[src/rtl/elev_call_sched.sv]
// SCAN call scheduler for a 4-floor elevator: latches calls, issues a one-hot target
// floor, retires calls on arrival and times the door dwell before the next target.
module elev_call_sched #(
  parameter int N_FLOORS  = 4,
  parameter int DWELL_CYC = 8
) (
  input  logic                clk,
  input  logic                rst,
  input  logic [N_FLOORS-1:0] i_call,
  input  logic [N_FLOORS-1:0] rec_floor,
  output logic [N_FLOORS-1:0] req_floor,
  output logic [N_FLOORS-1:0] o_pending,
  output logic                o_dir_up,
  output logic                o_busy
);

  localparam int IW = (N_FLOORS > 1) ? $clog2(N_FLOORS) : 1;
  localparam int CW = $clog2(DWELL_CYC + 1);
  localparam logic [N_FLOORS-1:0] ONE      = N_FLOORS'(1);
  localparam logic [CW-1:0]       CNT_LOAD = CW'(DWELL_CYC - 1);

  // IDLE: waiting for work | SERVE: travelling to req_floor | DWELL: door open at arrival floor
  localparam logic [1:0] S_IDLE  = 2'd0;
  localparam logic [1:0] S_SERVE = 2'd1;
  localparam logic [1:0] S_DWELL = 2'd2;

  logic [1:0]          state_q, state_d;
  logic [N_FLOORS-1:0] pending_q, pending_d;
  logic [N_FLOORS-1:0] req_q, req_d;
  logic                dir_q, dir_d;
  logic [CW-1:0]       cnt_q, cnt_d;

  logic                cur_valid;
  logic [IW-1:0]       cur_idx, req_idx;
  logic                above_any, below_any, btw_up_any, btw_dn_any;
  logic [IW-1:0]       above_idx, below_idx, btw_up_idx, btw_dn_idx;
  logic [IW-1:0]       tgt_idx;
  logic                tgt_dir;
  logic [N_FLOORS-1:0] clr;

  assign cur_valid = $onehot(rec_floor);

  always_comb begin
    cur_idx = '0;
    req_idx = '0;
    for (int i = 0; i < N_FLOORS; i++) begin
      if (rec_floor[i]) cur_idx = IW'(i);
      if (req_q[i])     req_idx = IW'(i);
    end
  end

  // Descending scans leave the lowest hit, ascending scans the highest hit: the nearest one.
  always_comb begin
    above_any  = 1'b0;
    above_idx  = '0;
    btw_up_any = 1'b0;
    btw_up_idx = '0;
    for (int i = N_FLOORS - 1; i >= 0; i--) begin
      if (pending_q[i] && (IW'(i) > cur_idx)) begin
        above_any = 1'b1;
        above_idx = IW'(i);
      end
      if (pending_q[i] && (IW'(i) > cur_idx) && (IW'(i) < req_idx)) begin
        btw_up_any = 1'b1;
        btw_up_idx = IW'(i);
      end
    end
    below_any  = 1'b0;
    below_idx  = '0;
    btw_dn_any = 1'b0;
    btw_dn_idx = '0;
    for (int i = 0; i < N_FLOORS; i++) begin
      if (pending_q[i] && (IW'(i) < cur_idx)) begin
        below_any = 1'b1;
        below_idx = IW'(i);
      end
      if (pending_q[i] && (IW'(i) < cur_idx) && (IW'(i) > req_idx)) begin
        btw_dn_any = 1'b1;
        btw_dn_idx = IW'(i);
      end
    end
  end

  always_comb begin
    tgt_idx = above_idx;
    tgt_dir = 1'b1;
    if (dir_q) begin
      if (!above_any) begin
        tgt_idx = below_idx;
        tgt_dir = 1'b0;
      end
    end else if (below_any) begin
      tgt_idx = below_idx;
      tgt_dir = 1'b0;
    end
  end

  always_comb begin
    state_d = state_q;
    req_d   = req_q;
    dir_d   = dir_q;
    cnt_d   = cnt_q;
    clr     = '0;
    case (state_q)
      S_IDLE: begin
        if (cur_valid && (pending_q != '0)) begin
          if ((pending_q & rec_floor) != '0) begin
            clr     = rec_floor;
            cnt_d   = CNT_LOAD;
            state_d = S_DWELL;
          end else begin
            req_d   = ONE << tgt_idx;
            dir_d   = tgt_dir;
            state_d = S_SERVE;
          end
        end
      end
      S_SERVE: begin
        if (rec_floor == req_q) begin
          clr     = rec_floor;
          cnt_d   = CNT_LOAD;
          state_d = S_DWELL;
        end else if (cur_valid) begin
          if (dir_q && btw_up_any)       req_d = ONE << btw_up_idx;
          else if (!dir_q && btw_dn_any) req_d = ONE << btw_dn_idx;
        end
      end
      S_DWELL: begin
        // Calls at the open door are absorbed rather than latched.
        if (cur_valid) clr = rec_floor;
        if (cnt_q == '0) state_d = S_IDLE;
        else             cnt_d = cnt_q - CW'(1);
      end
      default: state_d = S_IDLE;
    endcase
  end

  assign pending_d = (pending_q | i_call) & ~clr;

  always_ff @(posedge clk or posedge rst) begin
    if (rst) begin
      state_q   <= S_IDLE;
      pending_q <= '0;
      req_q     <= ONE;
      dir_q     <= 1'b1;
      cnt_q     <= '0;
    end else begin
      state_q   <= state_d;
      pending_q <= pending_d;
      req_q     <= req_d;
      dir_q     <= dir_d;
      cnt_q     <= cnt_d;
    end
  end

  assign req_floor = req_q;
  assign o_pending = pending_q;
  assign o_dir_up  = dir_q;
  assign o_busy    = (state_q == S_SERVE) || (state_q == S_DWELL);

endmodule
[config.mk]
export PLATFORM = asap7
export DESIGN_NAME = elev_call_sched
export DESIGN_NICKNAME = d
export VERILOG_FILES = /design/src/rtl/elev_call_sched.sv
export SDC_FILE = /design/constraint.sdc
export NUM_CORES = 1
export LEC_CHECK = 0
export CORE_ASPECT_RATIO = 1.25
export CORE_MARGIN = 1
export CORE_UTILIZATION = 26
export CORNER = TC
export CTS_CLUSTER_SIZE = 8
export DETAILED_ROUTE_END_ITERATION = 6
export DONT_BUFFER_PORTS = 1
export PLACE_DENSITY = 0.51
export SKIP_CTS_REPAIR_TIMING = 1
export SLEW_MARGIN = 20
export SYNTH_ARGS = -nofsm -noshare
export SYNTH_HDL_FRONTEND = slang
export SYNTH_SLANG_ARGS = --single-unit
[constraint.sdc]
# times in ps, capacitances in fF
create_clock -name clk -period 260 [get_ports clk]
set_input_delay 26 -clock clk [delete_from_list [all_inputs] [get_ports clk]]
set_output_delay 26 -clock clk [all_outputs]
set_load 1 [all_outputs]
---- Word level (Yosys, flattened, before mapping) ----
Cells that the tools add are included.
storage, ports and cells
  register bits ........................... 15
  word-level logic and storage cells ...... 118
operators by class
  shift-type cells ........................ 3
  bitwise logic cells ..................... 5
  $add $sub $neg .......................... 4
  equality and inequality tests ........... 13
  muxes and demuxes ....................... 53
  magnitude comparators ................... 10
  reductions and logical operators ........ 25
operators by type and width
  kind                   count
  $mux W4                14
  $mux W2                18
  $pmux W4 S3            2
  $mux W1                17
  $ne A2 B2 Y1 const B   8
  $logic_and A1 B1 Y1    13
  $shl A1 B2 Y4 const A  3
  $and A4 B4 Y4          2
  $pmux W4 S2            1
  $reduce_bool A4 Y1     2
  $gt A2 B2 Y1 const A   3
  $lt A1 B2 Y1 const A   3
  $pmux W2 S3            1
  $reduce_and A3 Y1      2
  $reduce_and A6 Y1      1
  $reduce_and A5 Y1      1
  $add A1 B1 Y2          2
  $eq A4 B4 Y1           1
  $gt A1 B2 Y1 const A   2
  $logic_not A4 Y1       1
  $lt A2 B2 Y1 const A   2
  $not A4 Y4             1
  $or A4 B4 Y4           1
  $sub A4 B1 Y4 const B  1
  other kinds (11)       11

---- Longest topological paths before layout ----
  depth in word-level cells ............... 14
  depth in mapped cells ................... 8
  gate-level depth less buffers ........... 6

---- Worst setup path after synthesis ----
No wires, ideal clock.
  path kind ............................... register to register
  start point ............................. register req_q[3] (netlist: req_floor[3])
  end point ............................... register req_q[0] (netlist: req_floor[0])
  setup time .............................. 27.0 ps
  required time ........................... 233.0 ps
  slack ................................... -32.1 ps
  clock period less this slack ............ 292.1 ps
  stages on the path, launching flop included .. 7
  arrival time ............................ 265.1 ps
  path buffers ............................ 0
  cells stage by stage .................... DFFASRHQNx1 > AO21x1 > OR4x1 > AND4x1 > OA33x2 > OR4x1 > OAI22x1
between the ends
  word-level cells in the longest chain between the ends .. 11
  elaborated cells on any way between the ends .. 30
  those cells by class .................... order compare: 4; eq/ne: 3; shift: 2; mux: 14; reduce/logical: 7
ends and longest elaborated chain
  element                 RTL line  text
  start, declared         29        logic [N_FLOORS-1:0] req_q, req_d;
  start signal, assigned  150       req_q <= req_d;
  $mux W2                 48        if (req_q[i]) req_idx = IW'(i);
  $gt A1 B2 Y1            77        if (pending_q[i] && (IW'(i) < cur_idx) && (IW'(i) > req_idx)) begin
  $logic_and A1 B1 Y1     77
  $mux W1                 77
  $mux W2                 77
  $shl A1 B2 Y4           125       else if (!dir_q && btw_dn_any) req_d = ONE << btw_dn_idx;
  $mux W4                 125
  $mux W4                 124       if (dir_q && btw_up_any) req_d = ONE << btw_up_idx;
  $mux W4                 123       end else if (cur_valid) begin
  $mux W4                 119       if (rec_floor == req_q) begin
  $pmux W4 S2             104       case (state_q)
Parallel ways exist; a longest one is shown, timed or not. The select of a mux whose other input is x is not followed.
A chain may end at the register's enable or synchronous reset.

---- Final worst setup path ----
  start point ............................. register req_q[3] (netlist: req_floor[3])
  end point ............................... register req_q[3] (netlist: req_floor[3])
Same word-level chain as after synthesis.

==> impl_metrics.ini <==
[floorplanning]
start_util_pct = 26.6
fp-row-count = 34
core-area_um2 = 67.9
die_h_um = 11.3
die-area_um2 = 107
die_w_um = 9.45
ioPinCount = 20

[synth]
synth_cell_type_count = 34
synth_area_um2 = 18.0
ys_seq_elements = 15
synth_compound_area_share_pct = 28.5
synth-xor-area-share_pct = 4.53
syn-instance-count = 142
ys_async_sr_fraction_pct = 100
synth_fa_ha_area_share_pct = 0
ys_seq_area_share_pct = 31.5
avgSynthCellArea_um2 = 0.127
ys.flop_type = DFFASRHQNx1
synth_simple_gate_area_share_pct = 25.1
synth_comb_area_leader = compound AO/OA/AOI/OAI gates
yosysWarningCount = 1

[cells_and_area]
layout-area-overhead-vs-synth_pct = 38.4
post-route-util_pct = 36.8
finalNetCount = 219
n_antenna_cell = 0
fin_cells = 276
drive_gt1_share_pct = 40.9

[worst_setup_path]
r2r-end = req_floor[3]
r2r_cells = 6
critPathMaxFanout = 5
critical_path_class = flip-flop to flip-flop
r2r_start = req_floor[3]
arrival_ps = 320
worstSetupEndpoint = req_floor[3]
crit_path_end_kind = flip-flop
r2r_slack_ps = -33
critPathLaunchType = flip-flop
worstPathRequired_ps = 287
critical_path.startpoint = req_floor[3]

[timing]
period_needed_ps = 293
setup_viol = 7
hold_viol = 0
layout_setup_ws_ps = -32.9
slew_headroom_pct = 82.8
rsz0062_at_grt = true
fmax_mhz = 3410
worst_pin_slew_ps = 55.1
fin_worst_skew_ps = 4.06
period_share_pct = 113
finalMaxSlewViolations = 0

[clock_tree]
clock_latency_ps = 44
cts_buffers = 3
clk_pin_slew_ps = 28
cts.sinks = 15
root_buffer = BUFx2
htreeDepth = 1
cts_buffer_depth = 2
cts_tree = built

[drt]
first_pass_iters = 2
routed_wl_um = 451
drt-initial-drc-count = 9
wl_m2_um = 169
vias = 1573
wl_m3_um = 245
drt-vias-per-instance = 5.70
drc = 0
wire_per_inst_um = 1.63
dr.max_layer_used = M5
wl_m4_um = 17
drtAntennaViolNets = 0

[min_path]
min_path_type = input port to async pin

[placement]
placed_cells_incl_taps = 253
gp_congestion = 0.526
hpwlAfterDp_um = 357
port_buffers = 0

[global_routing]
grtUsageTotal_pct = 5.11
grt_pass1_vias = 1356
grt_overflow = 0
grt_first_pass_wirelength_um = 674
grt_max_degree = 18

[run]
cap_violations = 0

[run_status]
violations = negative setup slack
status = finished, violations left

[power_and_ir_drop]
peakVddDrop_mv = 2.68
powerDensity_mw_per_mm2 = 16500
leakage_nw = 19.1
==> per-layer routing <==
layer	GRT usage, %	up-vias
M7	0	-
M6	0	0
M1	-	621
M2	10.4	878
M5	1.53	0
M3	11.5	56
M4	1.20	18
==> critical path, stage by stage (launching register included) <==
cell and delay [ps]:
DFFASRHQNx1 80, AO21x1 29, OR4x1 40, AND4x1 20, OA33x2 42, OR4x1 47, OAI22x1 17
==> state kept, by name (all words and copies together), names as in the netlist <==
register   count
cnt_q          4
o_dir_up       1
state_q        2
o_pending      4
req_floor      4
==> where the power goes <==
part	internal, mW	leakage (nW)	switching [mW]	total (mW)
combinational	0.138	16.2	0.118	0.256
clock	0.0157	0.273	0.0217	0.0374
sequential	0.0917	2.62	0.0269	0.119
==> layout by cell type (no fill, tap or decap), types with 2 or more instances in the layout <==
master and count:
AND2x2 3, AND3x1 6, AND4x1 4, AO21x1 10
AO22x2 2, AO32x1 3, AOI211x1 2, AOI21x1 2
AOI22x1 5, BUFx2 23, BUFx3 34, BUFx6f 2
DFFASRHQNx1 15, INVx1 22, INVx2 2, NAND2x1 9
NOR2x1 2, NOR3x1 2, OA21x2 6, OAI21x1 2
OAI22x1 4, OR2x2 3, OR3x1 7, OR4x1 9
TIEHIx1 15, XOR2x2 4
==> stage by stage <==
step	hold slack, ps	setup WS [ps]	area [um2]	TNS [ps]	total power, mW
after floorplan	23.1	-29.7	18.7	-142	0.294
after global placement	24.8	-32.8	23.2	-162	0.371
after detailed placement	24.8	-33.5	23.2	-164	0.371
after CTS	-28.4	-31.9	23.5	-166	0.408
after global routing	6.80	-40.3	25.0	-220	0.430
final	4.71	-32.9	25.0	-172	0.412
==> cell families (layout without fill, tap and decap cells) <==
kind of cell | count (synthesis) | after routing
buffers and inverters | 32 | 84
xor gates and xnor gates | 5 | 5
AOI/OAI and AO/OA | 42 | 42
other | 1 | 15
and+or+nand+nor | 47 | 47
DFF | 15 | 15
==> how the worst min path moves through the flow <==
stage	from	end	depth (start not counted)
2_1_floorplan	rec_floor[0]	o_pending[0]	1
3_3_place_gp	rec_floor[0]	o_pending[0]	1
3_5_place_dp	rec_floor[0]	o_pending[0]	1
4_1_cts	rec_floor[0]	o_pending[0]	1
5_1_grt	rec_floor[3]	o_pending[3]	3
6_report	rst	o_dir_up	3
==> cell usage after synthesis (2+ instances only) <==
library cell	n	share of area, %
AOI21x1	2	1.3
AO32x1	3	1.9
OR2x2	3	1.5
AOI211x1	2	1.9
OAI22x1	4	3.2
BUFx6f	2	1.6
AO21x1	10	4.9
BUFx2	2	0.81
INVx1	24	5.8
XOR2x2	4	3.6
DFFASRHQNx1	15	32
OR4x1	9	5.1
OAI21x1	2	1.3
AO22x1	3	2.2
AND3x1	6	2.9
NAND2x1	9	4.4
AND4x1	4	2.3
BUFx3	3	1.5
OA21x2	6	3.4
OR3x1	7	3.4
AOI22x1	5	4.0
NOR3x1	2	1.8
AND2x2	3	1.5
NOR2x1	2	0.97
==> layout make-up <==
class                           count  area, um2
Clock buffer                        4      0.292
Fill cell                         364       43.0
Inverter                           25       1.17
Multi-Input combinational cell     94       10.5
Sequential cell                    15       5.69
Tap cell                           68       1.98
Tie cell                           15      0.656
Timing Repair Buffer               55       4.65
No activity file was read; power rests on OpenSTA's default activity.
